Note: the PDK is modified. The flow below ran on IHP SG13G2 with a modified .lib file, in which the cells' delays, pin capacitances and power were randomly rescaled. The results are therefore not those of the original IHP SG13G2. The other PDK files (.lef, .gds, wire RC) are unchanged.

--- config.mk ---
export PLATFORM = ihp-sg13g2
export DESIGN_NAME = from8bit_packer
export DESIGN_NICKNAME = d
export VERILOG_FILES = /design/src/rtl/from8bit_pkg.sv /design/src/rtl/from8bit_sync_det.sv /design/src/rtl/from8bit_packer.sv
export SDC_FILE = /design/constraint.sdc
export NUM_CORES = 1
export LEC_CHECK = 0
export BUFFER_PORTS_ARGS = -buffer_cell sg13g2_buf_2
export CORE_MARGIN = 25
export CORE_UTILIZATION = 45
export DETAILED_ROUTE_END_ITERATION = 16
export GPL_TIMING_DRIVEN = 1
export LIB_FILES = /design/modified/sg13g2_stdcell_typ_1p20V_25C.lib
export PLACE_DENSITY = 0.68
export SLEW_MARGIN = 10
export SYNTH_ARGS = -nofsm -noshare
export SYNTH_HDL_FRONTEND = slang
export SYNTH_SLANG_ARGS = --single-unit
--- constraint.sdc ---
create_clock -name clk -period 2.25 [get_ports clk]
set_clock_uncertainty 0.05 [all_clocks]
set_input_delay 0.45 -clock clk [delete_from_list [all_inputs] [get_ports clk]]
set_output_delay 0.45 -clock clk [all_outputs]
set_load 0.01 [all_outputs]
--- src/rtl/from8bit_pkg.sv ---
// -----------------------------------------------------------------------------
// from8bit_pkg
// Shared definitions for the byte-to-word packer:
//   - mode select constants (dataS encoding)
//   - byte-index state encoding for the packer FSM
//   - helpers: mode normalisation and final byte index per mode
// -----------------------------------------------------------------------------
package from8bit_pkg;

    localparam logic [1:0] MODE_8  = 2'b00;
    localparam logic [1:0] MODE_16 = 2'b01;
    localparam logic [1:0] MODE_32 = 2'b10;
    localparam logic [1:0] MODE_8B = 2'b11;

    // State value = index of the next byte expected within the word.
    typedef enum logic [1:0] {
        S_B0 = 2'd0,
        S_B1 = 2'd1,
        S_B2 = 2'd2,
        S_B3 = 2'd3
    } state_t;

    // 00 and 11 are both 8-bit mode; fold them so they compare equal.
    function automatic logic [1:0] norm_mode(input logic [1:0] mode);
        return (mode == MODE_8B) ? MODE_8 : mode;
    endfunction

    // Index of the byte that completes a word in the given mode.
    function automatic state_t last_idx(input logic [1:0] mode);
        case (mode)
            MODE_16: return S_B1;
            MODE_32: return S_B3;
            default: return S_B0;
        endcase
    endfunction

endpackage

--- src/rtl/from8bit_sync_det.sv ---
// -----------------------------------------------------------------------------
// from8bit_sync_det
// Alignment marker detector for the packer (only built with FROM8BIT_SYNC_EN).
// Ports:
//   clk, rst     : clock, synchronous active-high reset
//   i_accept     : a byte is accepted this cycle
//   i_data       : the byte
//   i_mode       : current dataS value
//   i_partial    : packer currently holds a partial word (state != S_B0)
//   o_hit        : combinational, marker accepted in a multi-byte mode
//   o_align_err  : registered one-cycle pulse, partial word was discarded
// -----------------------------------------------------------------------------
module from8bit_sync_det
    import from8bit_pkg::*;
#(
    parameter logic [7:0] SYNC_BYTE = 8'hBC
) (
    input  logic       clk,
    input  logic       rst,
    input  logic       i_accept,
    input  logic [7:0] i_data,
    input  logic [1:0] i_mode,
    input  logic       i_partial,
    output logic       o_hit,
    output logic       o_align_err
);

    logic r_align_err;

    // In 8-bit mode the marker is just an ordinary one-byte word.
    assign o_hit = i_accept && (i_data == SYNC_BYTE) && (norm_mode(i_mode) != MODE_8);

    always_ff @(posedge clk) begin
        if (rst) begin
            r_align_err <= 1'b0;
        end else begin
            r_align_err <= o_hit && i_partial;
        end
    end

    assign o_align_err = r_align_err;

endmodule

--- src/rtl/from8bit_packer.sv ---
// -----------------------------------------------------------------------------
// from8bit_packer
// Rebuilds 8/16/32-bit words from a byte stream; first byte lands in [7:0].
// Optional marker alignment is enabled by defining FROM8BIT_SYNC_EN.
// Ports:
//   clk, rst            : base clock, synchronous active-high reset
//   enb                 : block enable (low = hold everything, accept nothing)
//   dataS               : mode 00/11 = 8-bit, 01 = 16-bit, 10 = 32-bit
//   dataIn, inValid     : input byte and its qualifier
//   dataOut8/16/32      : last completed word of each width
//   outValid            : one-cycle pulse, a word completed on the last edge
//   busy                : a partial word is held
//   dbgState            : current FSM state (next byte index)
//   alignErr            : one-cycle pulse, partial discarded by marker
//                         (present only with FROM8BIT_SYNC_EN)
// Handshake: a byte is taken on a rising edge when enb && inValid && !rst;
// there is no back-pressure, the packer accepts one byte every cycle.
// -----------------------------------------------------------------------------
module from8bit_packer
    import from8bit_pkg::*;
#(
    parameter logic [7:0] SYNC_BYTE = 8'hBC
) (
    input  logic        clk,
    input  logic        rst,
    input  logic        enb,
    input  logic [1:0]  dataS,
    input  logic [7:0]  dataIn,
    input  logic        inValid,
    output logic [7:0]  dataOut8,
    output logic [15:0] dataOut16,
    output logic [31:0] dataOut32,
    output logic        outValid,
    output logic        busy,
    output logic [1:0]  dbgState
`ifdef FROM8BIT_SYNC_EN
    ,
    output logic        alignErr
`endif
);

    state_t      r_state;
    state_t      w_state_nxt;
    state_t      w_idx;
    logic [1:0]  r_mode;
    logic [23:0] r_lanes;
    logic [7:0]  r_out8;
    logic [15:0] r_out16;
    logic [31:0] r_out32;
    logic        r_valid;
    logic        r_busy;
    logic        w_accept;
    logic        w_mode_chg;
    logic        w_sync_hit;
    logic        w_complete;

    assign w_accept   = enb && inValid;
    assign w_mode_chg = (norm_mode(dataS) != norm_mode(r_mode)) && (r_state != S_B0);

`ifdef FROM8BIT_SYNC_EN
    from8bit_sync_det #(
        .SYNC_BYTE (SYNC_BYTE)
    ) u_sync_det (
        .clk         (clk),
        .rst         (rst),
        .i_accept    (w_accept),
        .i_data      (dataIn),
        .i_mode      (dataS),
        .i_partial   (r_state != S_B0),
        .o_hit       (w_sync_hit),
        .o_align_err (alignErr)
    );
`else
    // Marker detection compiled out; the masked compare keeps the parameter read.
    assign w_sync_hit = 1'b0 & (dataIn == SYNC_BYTE);
`endif

    // FSM next state. A mode change or a marker restarts the word, so the
    // current byte is treated as byte 0 and any partial word is dropped.
    always_comb begin
        w_idx       = r_state;
        w_complete  = 1'b0;
        w_state_nxt = r_state;
        if (w_accept) begin
            if (w_mode_chg || w_sync_hit) begin
                w_idx = S_B0;
            end
            w_complete  = (w_idx == last_idx(dataS));
            w_state_nxt = w_complete ? S_B0 : state_t'(w_idx + 2'd1);
        end
    end

    always_ff @(posedge clk) begin
        if (rst) begin
            r_state <= S_B0;
        end else begin
            r_state <= w_state_nxt;
        end
    end

    // Datapath: the final byte of a word comes straight from dataIn, so only
    // lanes 0..2 need storage.
    always_ff @(posedge clk) begin
        if (rst) begin
            r_mode  <= MODE_8;
            r_lanes <= '0;
            r_out8  <= '0;
            r_out16 <= '0;
            r_out32 <= '0;
            r_valid <= 1'b0;
            r_busy  <= 1'b0;
        end else begin
            r_valid <= w_complete;
            r_busy  <= (w_state_nxt != S_B0);
            if (w_accept) begin
                r_mode <= dataS;
                case (w_idx)
                    S_B0:    r_lanes[7:0]   <= dataIn;
                    S_B1:    r_lanes[15:8]  <= dataIn;
                    S_B2:    r_lanes[23:16] <= dataIn;
                    default: ;
                endcase
            end
            if (w_complete) begin
                case (norm_mode(dataS))
                    MODE_16: r_out16 <= {dataIn, r_lanes[7:0]};
                    MODE_32: r_out32 <= {dataIn, r_lanes[23:0]};
                    default: r_out8  <= dataIn;
                endcase
            end
        end
    end

    assign dataOut8  = r_out8;
    assign dataOut16 = r_out16;
    assign dataOut32 = r_out32;
    assign outValid  = r_valid;
    assign busy      = r_busy;
    assign dbgState  = r_state;

endmodule

--- ihp-sg13g2_excerpts/config.mk ---
# Some lines of ihp-sg13g2/config.mk
# The design's config.mk overrides what is set with ?=.
export DONT_USE_CELLS += \
sg13g2_lgcp_1 \
sg13g2_sighold \
sg13g2_slgcp_1 \
sg13g2_dfrbp_2
export CORE_MARGIN ?= 17.5
export PLACE_DENSITY ?= 0.65
export MIN_ROUTING_LAYER    ?= Metal2
export MAX_ROUTING_LAYER    ?= Metal5
--- ihp-sg13g2_excerpts/tech.lef ---
# Some lines of ihp-sg13g2/lef/sg13g2_tech.lef
LAYER Metal2
  TYPE ROUTING ;
  DIRECTION VERTICAL ;
  PITCH 0.48 ;
  WIDTH 0.20 ;
END Metal2
LAYER Metal3
  TYPE ROUTING ;
  DIRECTION HORIZONTAL ;
  PITCH 0.42 ;
  WIDTH 0.20 ;
END Metal3
LAYER Metal4
  TYPE ROUTING ;
  DIRECTION VERTICAL ;
  PITCH 0.48 ;
  WIDTH 0.20 ;
END Metal4
LAYER Metal5
  TYPE ROUTING ;
  DIRECTION HORIZONTAL ;
  PITCH 0.42 ;
  WIDTH 0.20 ;
END Metal5
# Some lines of ihp-sg13g2/lef/sg13g2_stdcell.lef
SITE CoreSite
  CLASS CORE ;
  SIZE 0.48 BY 3.78 ;
END CoreSite
--- ihp-sg13g2_excerpts/setRC.tcl ---
# Some lines of ihp-sg13g2/setRC.tcl
# Resistance in kohm and capacitance in pF, per um of wire. Final timing uses extracted values instead.
set_layer_rc -layer Metal2 -resistance 2.53519E-03 -capacitance 1.69121E-04
set_layer_rc -layer Metal3 -resistance 1.54329E-03 -capacitance 1.82832E-04
set_layer_rc -layer Metal4 -resistance 6.31424E-04 -capacitance 1.66454E-04
set_layer_rc -layer Metal5 -resistance 6.84051E-04 -capacitance 8.57431E-05
set_wire_rc -signal -resistance 2.07259E-03 -capacitance 1.73072E-04
set_wire_rc -clock -resistance 2.48603E-03 -capacitance 1.44812E-04
--- ihp-sg13g2_excerpts/modified/cells.lib ---
/* Modified .lib (not the original IHP SG13G2 values) */
/* An excerpt, not the whole library; the values are the modified ones that the flow read. It holds,
   for a selection of cell families, the type with the most instances after synthesis (run 1). Some
   cells of the worst setup path after layout (run 1) are included. Some of that path's arcs have
   their delay table, with only the index points near the path's slews and loads. The other tables
   are samples, cut to their first index points. Everything else is left out. */
/* /design/modified/sg13g2_stdcell_typ_1p20V_25C.lib (modified) */
library (sg13g2_stdcell_typ_1p20V_25C) {
  delay_model : table_lookup;
  capacitive_load_unit (1,pf);
  leakage_power_unit : "1pW";
  time_unit : "1ns";
  voltage_unit : "1V";
  nom_voltage : 1.2;
  power_lut_template (POWER_7x7ds1) {
    variable_1 : input_transition_time;
    variable_2 : total_output_net_capacitance;
  }
  lu_table_template (TIMING_DELAY_7x7ds1) {
    variable_1 : input_net_transition;
    variable_2 : total_output_net_capacitance;
  }
  power_lut_template (passive_POWER_7x1ds1) {
    variable_1 : input_transition_time;
  }
  cell (sg13g2_a21oi_1) {
    area : 9.072;
    cell_leakage_power : 58.3833;
    pin (Y) {
      direction : "output";
      function : "!((A1*A2)+B1)";
      max_capacitance : 0.3;
      timing () {
        related_pin : "A2";
        timing_sense : negative_unate;
        timing_type : combinational;
        cell_fall (TIMING_DELAY_7x7ds1) {
          index_1 ("0.0186, 0.0966, 0.174");
          index_2 ("0.001, 0.0234, 0.039");
          values ( \
            "0.0306085, 0.0967701, 0.141577", \
            "0.0507676, 0.122908, 0.168087", \
            "0.0640191, 0.145546, 0.192543" \
          );
        }
      }
      internal_power () {
        related_pin : "B1";
        rise_power (POWER_7x7ds1) {
          index_1 ("0.0186, 0.0966, 0.174");
          index_2 ("0.001, 0.0234");
          values ( \
            "0.00136696, 0.0016397", \
            "0.00133073, 0.00148801", \
            "0.0014246, 0.00144134" \
          );
        }
      }
    }
    pin (A1) {
      direction : "input";
      capacitance : 0.00421949;
    }
    pin (A2) {
      direction : "input";
      capacitance : 0.00426929;
    }
    pin (B1) {
      direction : "input";
      capacitance : 0.00402961;
    }
  }
  cell (sg13g2_and2_1) {
    area : 9.072;
    cell_leakage_power : 71.5572;
    pin (X) {
      direction : "output";
      function : "(A*B)";
      max_capacitance : 0.3;
      timing () {
        related_pin : "A";
        timing_sense : positive_unate;
        timing_type : combinational;
        cell_rise (TIMING_DELAY_7x7ds1) {
          index_1 ("0.0186, 0.0966");
          index_2 ("0.001, 0.0234");
          values ( \
            "0.0669605, 0.136433", \
            "0.0994721, 0.169927" \
          );
        }
      }
    }
    pin (A) {
      direction : "input";
      capacitance : 0.00264426;
    }
    pin (B) {
      direction : "input";
      capacitance : 0.00263756;
    }
  }
  cell (sg13g2_buf_1) {
    area : 7.2576;
    cell_leakage_power : 67.2934;
    pin (X) {
      direction : "output";
      function : "A";
      max_capacitance : 0.3;
      timing () {
        related_pin : "A";
        timing_sense : positive_unate;
        timing_type : combinational;
        cell_rise (TIMING_DELAY_7x7ds1) {
          index_1 ("0.0186, 0.0966, 0.174, 0.3294");
          index_2 ("0.001, 0.0234, 0.039, 0.0648");
          values ( \
            "0.0477129, 0.110702, 0.152535, 0.221586", \
            "0.0796553, 0.143259, 0.18516, 0.254102", \
            "0.0996365, 0.163948, 0.205769, 0.274828", \
            "0.127592, 0.194596, 0.236339, 0.305085" \
          );
        }
      }
    }
    pin (A) {
      direction : "input";
      capacitance : 0.00278397;
    }
  }
  cell (sg13g2_dfrbpq_1) {
    area : 48.9888;
    cell_leakage_power : 311.415;
    pin (Q) {
      direction : "output";
      function : "IQ";
      max_capacitance : 0.3;
      timing () {
        related_pin : "CLK";
        timing_sense : non_unate;
        timing_type : rising_edge;
        cell_rise (TIMING_DELAY_7x7ds1) {
          index_1 ("0.0186, 0.0966");
          index_2 ("0.0234, 0.039");
          values ( \
            "0.172814, 0.2066", \
            "0.202568, 0.236445" \
          );
        }
      }
    }
    pin (CLK) {
      direction : "input";
      capacitance : 0.00357289;
      internal_power () {
        rise_power (passive_POWER_7x1ds1) {
          index_1 ("0.0186, 0.0966, 0.174");
          values ( \
            "0.00629668, 0.00607648, 0.00609153" \
          );
        }
      }
    }
    pin (D) {
      direction : "input";
      capacitance : 0.00183131;
    }
    pin (RESET_B) {
      direction : "input";
      capacitance : 0.00656179;
    }
    ff (IQ,IQN) {
      clear : "RESET_B'";
      clocked_on : "CLK";
      next_state : "D";
    }
  }
  cell (sg13g2_inv_1) {
    area : 5.4432;
    cell_leakage_power : 37.1719;
    pin (Y) {
      direction : "output";
      function : "!(A)";
      max_capacitance : 0.3;
      timing () {
        related_pin : "A";
        timing_sense : negative_unate;
        timing_type : combinational;
        cell_rise (TIMING_DELAY_7x7ds1) {
          index_1 ("0.0186, 0.0966");
          index_2 ("0.001, 0.0234");
          values ( \
            "0.0146009, 0.0602768", \
            "0.0282817, 0.0904391" \
          );
        }
      }
    }
    pin (A) {
      direction : "input";
      capacitance : 0.00364166;
    }
  }
  cell (sg13g2_mux2_1) {
    area : 18.144;
    cell_leakage_power : 140.413;
    pin (X) {
      direction : "output";
      function : "(!S*A0)+(S*A1)";
      max_capacitance : 0.3;
      timing () {
        related_pin : "A0";
        timing_sense : positive_unate;
        timing_type : combinational;
        cell_rise (TIMING_DELAY_7x7ds1) {
          index_1 ("0.0186, 0.0966, 0.174");
          index_2 ("0.001, 0.0234, 0.039");
          values ( \
            "0.0466575, 0.0883638, 0.114579", \
            "0.0676308, 0.109534, 0.135806", \
            "0.081903, 0.124333, 0.15069" \
          );
        }
      }
    }
    pin (A0) {
      direction : "input";
      capacitance : 0.00266933;
    }
    pin (A1) {
      direction : "input";
      capacitance : 0.00276923;
    }
    pin (S) {
      direction : "input";
      capacitance : 0.0048483;
    }
  }
  cell (sg13g2_nand2_1) {
    area : 7.2576;
    cell_leakage_power : 42.2477;
    pin (Y) {
      direction : "output";
      function : "!(A*B)";
      max_capacitance : 0.3;
      internal_power () {
        related_pin : "B";
        rise_power (POWER_7x7ds1) {
          index_1 ("0.0186, 0.0966");
          index_2 ("0.001, 0.0234, 0.039");
          values ( \
            "0.00191815, 0.00206323, 0.00203896", \
            "0.00176814, 0.00192937, 0.00193448" \
          );
        }
      }
    }
    pin (A) {
      direction : "input";
      capacitance : 0.0032611;
    }
    pin (B) {
      direction : "input";
      capacitance : 0.00336528;
    }
  }
  cell (sg13g2_nand2b_1) {
    area : 9.072;
    pin (Y) {
      direction : "output";
      function : "!(!A_N*B)";
      max_capacitance : 0.3;
      timing () {
        related_pin : "A_N";
        timing_sense : positive_unate;
        timing_type : combinational;
        cell_rise (TIMING_DELAY_7x7ds1) {
          index_1 ("0.0966, 0.174, 0.3294");
          index_2 ("0.001, 0.0234");
          values ( \
            "0.0632264, 0.112099", \
            "0.0787915, 0.128111", \
            "0.100724, 0.151701" \
          );
        }
      }
    }
    pin (A_N) {
      direction : "input";
      capacitance : 0.00253366;
    }
    pin (B) {
      direction : "input";
      capacitance : 0.00341867;
    }
  }
  cell (sg13g2_nand3_1) {
    area : 9.072;
    pin (Y) {
      direction : "output";
      function : "!(A*B*C)";
      max_capacitance : 0.3;
      timing () {
        related_pin : "B";
        timing_sense : negative_unate;
        timing_type : combinational;
        cell_fall (TIMING_DELAY_7x7ds1) {
          index_1 ("0.0186, 0.0966, 0.174");
          index_2 ("0.001, 0.0234, 0.039");
          values ( \
            "0.039453, 0.139596, 0.208417", \
            "0.0586827, 0.165068, 0.234236", \
            "0.0713633, 0.188412, 0.258788" \
          );
        }
      }
    }
    pin (A) {
      direction : "input";
      capacitance : 0.00325414;
    }
    pin (B) {
      direction : "input";
      capacitance : 0.00340072;
    }
    pin (C) {
      direction : "input";
      capacitance : 0.00336646;
    }
  }
  cell (sg13g2_nor2b_1) {
    area : 9.072;
    cell_leakage_power : 98.9961;
    pin (Y) {
      direction : "output";
      function : "!(A+!B_N)";
      max_capacitance : 0.3;
    }
    pin (A) {
      direction : "input";
      capacitance : 0.00409287;
    }
    pin (B_N) {
      direction : "input";
      capacitance : 0.0031723;
    }
  }
  cell (sg13g2_nor3_2) {
    area : 16.3296;
    pin (Y) {
      direction : "output";
      function : "!(A+B+C)";
      max_capacitance : 0.6;
      timing () {
        related_pin : "C";
        timing_sense : negative_unate;
        timing_type : combinational;
        cell_rise (TIMING_DELAY_7x7ds1) {
          index_1 ("0.0186, 0.0966");
          index_2 ("0.001, 0.0468, 0.078");
          values ( \
            "0.044446, 0.243385, 0.375129", \
            "0.0667463, 0.271525, 0.403957" \
          );
        }
      }
    }
    pin (A) {
      direction : "input";
      capacitance : 0.00806357;
    }
    pin (B) {
      direction : "input";
      capacitance : 0.00805252;
    }
    pin (C) {
      direction : "input";
      capacitance : 0.00780059;
    }
  }
  cell (sg13g2_o21ai_1) {
    area : 9.072;
    cell_leakage_power : 64.5864;
    pin (Y) {
      direction : "output";
      function : "!((A1+A2)*B1)";
      max_capacitance : 0.3;
      timing () {
        related_pin : "A1";
        timing_sense : negative_unate;
        timing_type : combinational;
        cell_rise (TIMING_DELAY_7x7ds1) {
          index_1 ("0.0186, 0.0966, 0.174");
          index_2 ("0.001, 0.0234, 0.039");
          values ( \
            "0.062831, 0.210209, 0.311125", \
            "0.0896274, 0.24067, 0.341852", \
            "0.107051, 0.266739, 0.368291" \
          );
        }
      }
    }
    pin (A1) {
      direction : "input";
      capacitance : 0.00380985;
    }
    pin (A2) {
      direction : "input";
      capacitance : 0.00377488;
    }
    pin (B1) {
      direction : "input";
      capacitance : 0.00362688;
    }
  }
  cell (sg13g2_or4_1) {
    area : 14.5152;
    cell_leakage_power : 93.0817;
    pin (X) {
      direction : "output";
      function : "(A+B+C+D)";
      max_capacitance : 0.3;
      timing () {
        related_pin : "A";
        timing_sense : positive_unate;
        timing_type : combinational;
        cell_rise (TIMING_DELAY_7x7ds1) {
          index_1 ("0.0186, 0.0966, 0.174");
          index_2 ("0.001, 0.0234");
          values ( \
            "0.0493115, 0.100149", \
            "0.0807599, 0.131486", \
            "0.102491, 0.154119" \
          );
        }
      }
    }
    pin (A) {
      direction : "input";
      capacitance : 0.00300191;
    }
    pin (B) {
      direction : "input";
      capacitance : 0.00289669;
    }
    pin (C) {
      direction : "input";
      capacitance : 0.00285869;
    }
    pin (D) {
      direction : "input";
      capacitance : 0.00276346;
    }
  }
  cell (sg13g2_tiehi) {
    area : 7.2576;
    cell_leakage_power : 32.517;
    pin (L_HI) {
      direction : "output";
      function : "1";
    }
  }
  cell (sg13g2_xnor2_1) {
    area : 14.5152;
    cell_leakage_power : 151.918;
    pin (Y) {
      direction : "output";
      function : "!(A^B)";
      max_capacitance : 0.3;
      timing () {
        related_pin : "A";
        timing_sense : non_unate;
        timing_type : combinational;
        cell_rise (TIMING_DELAY_7x7ds1) {
          index_1 ("0.0186, 0.0966, 0.174");
          index_2 ("0.001, 0.0234");
          values ( \
            "0.0386212, 0.132355", \
            "0.0581758, 0.155194", \
            "0.0703235, 0.174921" \
          );
        }
      }
    }
    pin (A) {
      direction : "input";
      capacitance : 0.00758942;
    }
    pin (B) {
      direction : "input";
      capacitance : 0.00686922;
    }
  }
}
Results with the modified .lib:
**Cells and area after synthesis (run 1), for the excerpt's cell types**

Cells by type:

| cell type | count | area (um^2) |
|---|---|---|
| dfrbpq_1 | 86 | 4213.0 |
| nand2_1 | 73 | 529.8 |
| a21oi_1 | 51 | 462.7 |
| nand2b_1 | 33 | 299.4 |
| buf_1 | 18 | 130.6 |
| o21ai_1 | 12 | 108.9 |
| and2_1 | 10 | 90.7 |
| nand3_1 | 10 | 90.7 |
| mux2_1 | 8 | 145.2 |
| xnor2_1 | 3 | 43.5 |
| nor2b_1 | 3 | 27.2 |
| inv_1 | 2 | 10.9 |
| nor3_2 | 1 | 16.3 |
| or4_1 | 1 | 14.5 |
| tiehi | 1 | 7.3 |
| other types (14) | 84 | 1097.6 |
| all cells | 396 | 7288.4 |

**Slew, load and delay along the final worst setup path (run 1)**

With extracted wires. A load is pins plus wire; the timer also models wire resistance, so a delay can differ from the table's value at that load.

- Kind: reg-to-reg
- Launch clock arrival: 0.3541 ns

Arcs:

| cell type | arc | transitions | input wire delay (ns) | input transition (ns) | load (pF) | cell delay (ns) | output arrival (ns) |
|---|---|---|---|---|---|---|---|
| dfrbpq_1 | CLK to Q | rise to rise | 0.0000 | 0.0380 | 0.0363 | 0.2079 | 0.5620 |
| nor2b_1 | B_N to Y | rise to rise | 0.0002 | 0.1187 | 0.0159 | 0.1912 | 0.7534 |
| nand3_1 | B to Y | rise to fall | 0.0002 | 0.1427 | 0.0084 | 0.1036 | 0.8572 |
| nor3_2 | C to Y | fall to rise | 0.0001 | 0.0796 | 0.0362 | 0.2181 | 1.0753 |
| buf_1 | A to X | rise to rise | 0.0002 | 0.2451 | 0.0260 | 0.1848 | 1.2604 |
| buf_1 | A to X | rise to rise | 0.0003 | 0.1088 | 0.0321 | 0.1696 | 1.4303 |
| nand2b_1 | A_N to Y | rise to rise | 0.0003 | 0.1312 | 0.0069 | 0.0830 | 1.5136 |
| a21oi_1 | A2 to Y | rise to fall | 0.0001 | 0.0313 | 0.0043 | 0.0438 | 1.5575 |

- Arrival: 1.5575 ns
- Data required time: 2.4541 ns
- Slack: 0.8966 ns

Results with the modified .lib:
==> results of run 1 <==
routing by layer:
metal   part of all wire  up-vias
Metal1                 -     1683
Metal2              0.56     1367
Metal3              0.42       43
Metal4             0.010        0
Metal5                 0        -
per-stage QoR:
step                utilization  instances  power, mW  cell area [um^2]  worst slack (ns)
finish                    0.570        592       2.14              9010             0.897
detailed placement        0.542        565       1.34              8560             0.620
floorplan                     -        481       1.29              7910             0.949
global placement          0.542        565       1.33              8560             0.683
global route              0.570        592       2.23              9010             0.766
CTS                       0.570        592       2.16              9010             0.902
state kept, by name, indices dropped and copies added, names as in the netlist:
name	flops
outValid	1
dbgState	2
r_lanes	24
dataOut8	8
busy	1
dataOut32	32
dataOut16	16
r_mode	2
report_power, final:
group,switching (mW),internal [mW]
sequential,0.0104,1.19
clock,0.468,0.344
combinational,0.0961,0.0280
synthesized netlist by cell type:
library cell	number	area share
and3_1	2	0.0035
nand2_2	32	0.048
xor2_1	1	0.0020
or4_1	1	0.0020
or2_1	1	0.0012
a21o_1	2	0.0035
o21ai_1	12	0.015
nor3_2	1	0.0022
nor2b_1	3	0.0037
a22oi_1	2	0.0030
nor4_2	1	0.0030
dfrbpq_1	86	0.58
nand3_1	10	0.012
nor2b_2	1	0.0017
a21oi_1	51	0.063
xnor2_1	3	0.0060
a21oi_2	30	0.060
buf_1	18	0.018
tiehi	1	0.0010
buf_8	5	0.016
inv_1	2	0.0015
nand2_1	73	0.073
and2_1	10	0.012
nor2_1	2	0.0020
nand3b_1	1	0.0017
nand4_1	1	0.0015
mux2_1	8	0.020
nand2b_1	33	0.041
buf_2	3	0.0037
cell families (layout without fill, tap and decap cells):
logic type	Yosys count	after routing	synth area share
flip-flops	86	86	0.578
multiplexers	8	8	0.0199
AND/OR/NAND/NOR	172	172	0.209
AO/OA/AOI/OAI	97	97	0.145
buffers and inverters	28	139	0.0393
other	1	86	0.000996
XOR/XNOR	4	4	0.00797
layout make-up:
| type | instances | area [um^2] |
|---|---|---|
| Fill cell | 866 | 6800 |
| Inverter | 2 | 10.9 |
| Multi-Input combinational cell | 281 | 2780 |
| Tie cell | 86 | 624 |
| Clock buffer | 17 | 392 |
| Clock inverter | 10 | 54.4 |
| Sequential cell | 86 | 4210 |
| Timing Repair Buffer | 110 | 933 |
critical path, cell delays in order (launching register included):
cell,delay [ns]
dfrbpq_1,0.21
nor2b_1,0.19
nand3_1,0.10
nor3_2,0.22
buf_1,0.18
buf_1,0.17
nand2b_1,0.08
a21oi_1,0.04
path summary, 6_finish.rpt:
path	start	end	slack, ns
min	r_lanes[21]	dataOut32[21]	0.18
max	r_mode[0]	dataOut16[13]	0.90
min reg2reg	r_lanes[21]	dataOut32[21]	0.18
max reg2reg	r_mode[0]	dataOut16[13]	0.90
==> metrics.cfg, run 1 <==
[run_status]
status=finished with violations
violations=fanout limit

[global_routing]
grt_max_degree=17
antenna_found_initial=0
grt_overflow=0
busiest_layer=Metal2
grtUsagemetal4=0
grt_first_pass_wirelength_um=21800
grt.total_usage=0.0620
metal3_usage=0.0964
grt_pass1_vias=3293
metal2_usage=0.159

[clock_network]
cts_tree=done
numCtsBuffers=17
cts_root_buf=buf_4
cts-resized-gates=0
cts.clk_slew.worst_paths_ns=0.04
hold_buffers=0
clk_path_buf_depth=2
post-cts-setup-buffers=0
cts.sink_count=86
cts-htree-levels=4
insertion_delay_ns=0.35

[drt]
wl_per_cell_um=23.6
drc=0
wl_metal2_um=7900
vias_per_cell=5.22
drtIter0Drc=112
vias=3093
drt_wl_total_um=14000
ant_nets=0
drt_first_pass_iters=4
wl_metal3_um=5940
dr_wl_metal4_um=144

[yosys]
yosysWarnings=1
synthCells=396
synth-seq-cells=86
ys_seq_area_frac=0.578
ys_types=29
syn_avg_cell_area_um2=18.4
synth_area_mm2=0.00729

[job]
max-cap-violations=0

[floorplan]
core_mm2=0.0158
ios=74
nWellTaps=0
initial_core_util=0.461
die_y_um=177
die_area_mm2=0.0314
die_x_um=177
rows=33

[worst_setup_path]
critPathArrivalTime_ns=1.56
crit_type=register to register
crit_fanout=8
start_kind=register
rr_worst_depth=7
endpoint_kind=register
crit_required_ns=2.45

[sta]
worst-slew-pin-transition_ns=0.321
rsz0062_at_grt=no
slew_headroom=0.872
setup_viol=0
period_share=0.602
drv_fanout=1
finalHoldViolCount=0
slew_viol_final=0
hold-worst-slack_ns=0.176
max_freq_mhz=739
period_needed_ns=1.35
setup_tns_ns=0

[placement]
gp_congestion=0.502
port_buffers=73
dp_hpwl_um=10900

[min_path]
hold_path_class=register to register
holdPathStages=2

[cells_and_area]
final_cell_mix=86 x dfrbpq_1, 86 x tiehi, 74 x buf_2, 73 x nand2_1, 51 x a21oi_1
nNetsFinal=598
n_antenna_cell=0
drive_gt1_frac=0.264
syn_to_final_growth_pct=23.6

[pwr]
power_density_mw_per_mm2=237
vdd_drop_max_mv=5.45
leakagePower_nw=264

(Power assumes the default switching activity.)
==> run 2: changes to the inputs <==
==> constraint.sdc (replaced) <==
create_clock -name clk -period 1.3 [get_ports clk]
set_clock_uncertainty 0.05 [all_clocks]
set_input_delay 0.26 -clock clk [delete_from_list [all_inputs] [get_ports clk]]
set_output_delay 0.26 -clock clk [all_outputs]
set_load 0.01 [all_outputs]
Results with the modified .lib:
==> run 2 against run 1 <==
  * The flow still finishes with violations (fanout limit)
  * Final cell count increased by 1.9%
  * Total power increased by 73%
  * Sequential power increased by 73%
  * Setup slack got worse by 0.76 ns
  * Clock power increased by 72%
  * Fmax increased by 16%
  * First-iteration DRC count increased by 16%
  * Count of clock-buffer cells in the layout unchanged
  * Core utilization increased by 0.92 points
  * Via count increased by 0.36%
==> metrics.cfg, run 2 (synthesis results as in run 1) <==
[floorplan]
rows=33  ; unchanged
ios=74  ; unchanged
core_mm2=0.0158  ; unchanged
die_x_um=177  ; unchanged
nWellTaps=0  ; unchanged
die_area_mm2=0.0314  ; unchanged
initial_core_util=0.461  ; unchanged
die_y_um=177  ; unchanged

[clock_network]
numCtsBuffers=17  ; unchanged
insertion_delay_ns=0.35  ; about the same
cts.sink_count=86  ; unchanged
hold_buffers=0  ; unchanged
cts.clk_slew.worst_paths_ns=0.04  ; about the same
clk_path_buf_depth=2  ; unchanged
cts-htree-levels=4  ; unchanged
cts_root_buf=buf_4  ; unchanged
cts-resized-gates=0  ; unchanged
cts_tree=done  ; unchanged
post-cts-setup-buffers=0  ; unchanged

[drt]
vias_per_cell=5.15  ; was 5.22
wl_per_cell_um=23.2  ; was 23.6 um
drtIter0Drc=130  ; was 112
drt_wl_total_um=14000  ; about the same
vias=3104  ; was 3093
ant_nets=0  ; unchanged
drc=0  ; unchanged
drt_first_pass_iters=4  ; unchanged

[sta]
setup_tns_ns=0  ; unchanged
finalHoldViolCount=0  ; unchanged
max_freq_mhz=859  ; was 739 MHz
period_needed_ns=1.16  ; was 1.35 ns
final.setup.worst_slack_ns=0.136  ; was 0.897 ns
setup_viol=0  ; unchanged
drv_fanout=1  ; unchanged
rsz0062_at_grt=no  ; unchanged
slew_viol_final=0  ; unchanged
period_share=0.895  ; was 0.602
hold-worst-slack_ns=0.0514  ; was 0.176 ns
worst-slew-pin-transition_ns=0.257  ; was 0.321 ns
slew_headroom=0.897  ; was 0.872

[pwr]
leakagePower_nw=260  ; was 264 nW
vdd_drop_max_mv=7.84  ; was 5.45 mV
power_density_mw_per_mm2=404  ; was 237 mW/mm^2

[cells_and_area]
final_util=0.579  ; was 0.570
drive_gt1_frac=0.279  ; was 0.264
final_cell_mix=86 x dfrbpq_1, 86 x tiehi, 83 x buf_2, 73 x nand2_1, 51 x a21oi_1  ; was 86 x dfrbpq_1, 86 x tiehi, 74 x buf_2, 73 x nand2_1, 51 x a21oi_1
n_antenna_cell=0  ; unchanged
instances_no_fill=603  ; was 592
nNetsFinal=609  ; was 598
syn_to_final_growth_pct=25.6  ; was 23.6%
largest_register_ffs=32  ; unchanged

[global_routing]
antenna_found_initial=0  ; unchanged
grt_first_pass_wirelength_um=22000  ; was 21800 um
grt.total_usage=0.0627  ; was 0.0620
grt_pass1_vias=3329  ; was 3293
grt_max_degree=17  ; unchanged
grt_overflow=0  ; unchanged

[placement]
dpl.cell_count=576  ; was 565
gp_congestion=0.502  ; about the same
dp_hpwl_um=11000  ; was 10900 um
preCtsSetupSlack_ns=0.0378  ; was 0.620 ns
port_buffers=73  ; unchanged

[worst_setup_path]
start_kind=register  ; unchanged
crit_fanout=8  ; unchanged
critPathArrivalTime_ns=1.37  ; was 1.56 ns
endpoint_kind=register  ; unchanged
rrSetupSlack_ns=0.14  ; was 0.90 ns
crit_type=register to register  ; unchanged
crit_required_ns=1.51  ; was 2.45 ns

[job]
max-cap-violations=0  ; unchanged

[run_status]
status=finished with violations  ; unchanged
violations=fanout limit  ; unchanged

[min_path]
hold_path_class=primary input to register  ; was register to register

run 2: layout make-up:
cell class	instances	area [um^2]
Clock buffer	17	392
Clock inverter	10	54.4
Fill cell	866	6650
Inverter	2	10.9
Multi-Input combinational cell	281	2780
Sequential cell	86	4210
Tie cell	86	624
Timing Repair Buffer	121	1080
run 2: worst paths after layout:
| kind | startpoint | to | cells after the start |
|---|---|---|---|
| setup reg to reg | r_mode[0] | dataOut16[12] | 7 |
| hold / removal | dataS[1] | r_mode[1] | 3 |
| hold reg to reg | r_lanes[20] | dataOut32[20] | 2 |
| setup / recovery | r_mode[0] | dataOut16[12] | 7 |
run 2: layer usage:
metal   vias up  track usage  wire [um]
Metal3       23       0.0967       6010
Metal5        -            0          0
Metal1     1704            -          -
Metal4        0            0         95
Metal2     1377        0.161       7910
run 2: where the power goes:
part / internal (mW) / switching (mW)
logic: 0.0515 / 0.167
clock network: 0.596 / 0.803
registers: 2.06 / 0.0196
total: 2.71 / 0.990
run 2: worst max-delay path, stage by stage (launching register included):
cell	delay, ns
dfrbpq_1	0.21
nor2b_1	0.20
nand3_1	0.10
nor3_2	0.09
buf_2	0.14
buf_1	0.15
nand2_1	0.07
a21oi_1	0.05
run 2: per-stage QoR:
step	total power [mW]	area, um^2
3_3_place_gp	2.31	8710
4_1_cts	3.73	9150
6_report	3.70	9150
3_5_place_dp	2.32	8710
2_1_floorplan	2.24	7910
5_1_grt	3.88	9150
==> run 3: changes to the inputs <==
--- a/config.mk
+++ b/config.mk
@@ -6,12 +6,13 @@
 export NUM_CORES = 1
 export LEC_CHECK = 0
 export BUFFER_PORTS_ARGS = -buffer_cell sg13g2_buf_2
-export CORE_MARGIN = 25
+export CORE_MARGIN = 20
 export CORE_UTILIZATION = 45
 export DETAILED_ROUTE_END_ITERATION = 16
 export GPL_TIMING_DRIVEN = 1
 export LIB_FILES = /design/modified/sg13g2_stdcell_typ_1p20V_25C.lib
 export PLACE_DENSITY = 0.68
+export SKIP_LAST_GASP = 1
 export SLEW_MARGIN = 10
 export SYNTH_ARGS = -nofsm -noshare
 export SYNTH_HDL_FRONTEND = slang
Results with the modified .lib:
==> run 3 against run 2 <==
  * Die area decreased by 11%
  * Via count decreased by 1.2%
  * Sequential power about the same
  * First-iteration DRC count decreased by 9.2%
  * Largest cell class unchanged
  * The flow still finishes with violations (fanout limit)
  * Fmax decreased by 1.0%
==> metrics.cfg, run 3 (synthesis results as in run 1) <==
[run_status]
status=finished with violations  ; unchanged
violations=fanout limit  ; unchanged

[placement]
place_area_mm2=0.00869  ; was 0.00871 mm^2
dpl.cell_count=568  ; was 576
dp_hpwl_um=10900  ; was 11000 um
port_buffers=73  ; unchanged
preCtsSetupSlack_ns=0.0337  ; was 0.0378 ns
gp_congestion=0.533  ; was 0.502

[sta]
setup_tns_ns=0  ; unchanged
finalHoldViolCount=0  ; unchanged
slew_viol_final=0  ; unchanged
final.setup.worst_slack_ns=0.124  ; was 0.136 ns
setup_viol=0  ; unchanged
hold-worst-slack_ns=0.0484  ; was 0.0514 ns
worst-slew-pin-transition_ns=0.275  ; was 0.257 ns
drv_fanout=1  ; unchanged
max_freq_mhz=850  ; was 859 MHz
rsz0062_at_grt=no  ; unchanged
slew_headroom=0.891  ; was 0.897
period_share=0.905  ; was 0.895
period_needed_ns=1.18  ; was 1.16 ns

[worst_setup_path]
endpoint_kind=register  ; unchanged
start_kind=register  ; unchanged
crit_fanout=7  ; was 8
critPathArrivalTime_ns=1.39  ; was 1.37 ns
crit_type=register to register  ; unchanged
crit_required_ns=1.51  ; about the same

[cells_and_area]
drive_gt1_frac=0.285  ; was 0.279
final_cell_mix=86 x dfrbpq_1, 86 x tiehi, 80 x buf_2, 73 x nand2_1, 51 x a21oi_1  ; was 86 x dfrbpq_1, 86 x tiehi, 83 x buf_2, 73 x nand2_1, 51 x a21oi_1
largest_register_ffs=32  ; unchanged
design_area_mm2=0.00915  ; about the same
instances_no_fill=596  ; was 603
nNetsFinal=602  ; was 609
fill_cells=848  ; was 866
final_util=0.597  ; was 0.579
syn_to_final_growth_pct=25.6  ; about the same
n_antenna_cell=0  ; unchanged

[global_routing]
grtUsagemetal4=0  ; unchanged
grt_overflow=0  ; unchanged
metal2_usage=0.164  ; was 0.161
antenna_found_initial=0  ; unchanged
grt_first_pass_wirelength_um=21800  ; was 22000 um
busiest_layer=Metal2  ; unchanged
grt_max_degree=17  ; unchanged
grt.total_usage=0.0693  ; was 0.0627
grt_pass1_vias=3350  ; was 3329
metal3_usage=0.118  ; was 0.0967

[job]
max-cap-violations=0  ; unchanged

[clock_network]
cts-htree-levels=4  ; unchanged
cts_root_buf=buf_4  ; unchanged
post-cts-setup-buffers=0  ; unchanged
clk_path_buf_depth=2  ; unchanged
cts.sink_count=86  ; unchanged
cts_tree=done  ; unchanged
numCtsBuffers=17  ; unchanged
cts.clk_slew.worst_paths_ns=0.04  ; about the same
insertion_delay_ns=0.35  ; about the same

[drt]
drc=0  ; unchanged
ant_nets=0  ; unchanged
drtIter0Drc=118  ; was 130
drt_wl_total_um=14100  ; was 14000 um
vias=3067  ; was 3104
drt_first_pass_iters=4  ; unchanged
vias_per_cell=5.15  ; about the same
wl_per_cell_um=23.6  ; was 23.2 um

[floorplan]
die_x_um=167  ; was 177 um
ios=74  ; unchanged
initial_core_util=0.475  ; was 0.461
die_area_mm2=0.0280  ; was 0.0314 mm^2
nWellTaps=0  ; unchanged
die_y_um=167  ; was 177 um
rows=32  ; was 33
core_mm2=0.0153  ; was 0.0158 mm^2

[pwr]
leakagePower_nw=242  ; was 260 nW
total_power_mw=3.70  ; about the same
vdd_drop_max_mv=4.76  ; was 7.84 mV
power_density_mw_per_mm2=405  ; was 404 mW/mm^2

[min_path]
hold_path_class=primary input to register  ; unchanged

[run 3: final timing paths]
kind         slack, ns       endpoint  cells after the start        start
max reg2reg       0.12    r_lanes[14]                      6    r_mode[0]
max               0.12    r_lanes[14]                      6    r_mode[0]
min reg2reg       0.17  dataOut32[15]                      2  r_lanes[15]
min               0.05      r_mode[1]                      3     dataS[1]
[run 3: final cells by class]
type                       instances  area [um^2]  area share
clock buffer                      17          392      0.0428
multi-input combinational        281         2780       0.304
tie                               86          624      0.0682
sequential                        86         4210       0.460
inverter                           2         10.9     0.00119
timing repair buffer             114         1080       0.118
clock inverter                    10         54.4     0.00595
[run 3: repair_timing]
action                    CTS  global route
hold buffers                1             0
hold endpoints to repair    1             0
gates resized for setup     0             0
[run 3: critical path: stages, from the launching register on]
cell	delay, ns
dfrbpq_1	0.20
nor2b_1	0.19
a22oi_1	0.17
a21oi_1	0.20
buf_2	0.16
nand2b_1	0.06
a21oi_1	0.04
[run 3: metal layers]
| metal | vias to the layer above | wire, um |
|---|---|---|
| Metal1 | 1688 | - |
| Metal2 | 1362 | 7540 |
| Metal3 | 17 | 6470 |
| Metal4 | 0 | 80 |
| Metal5 | - | 0 |
[run 3: power breakdown]
group,internal [mW],switching (mW)
Combinational,0.0534,0.172
Sequential,2.06,0.0191
Clock,0.597,0.801
Total,2.71,0.993
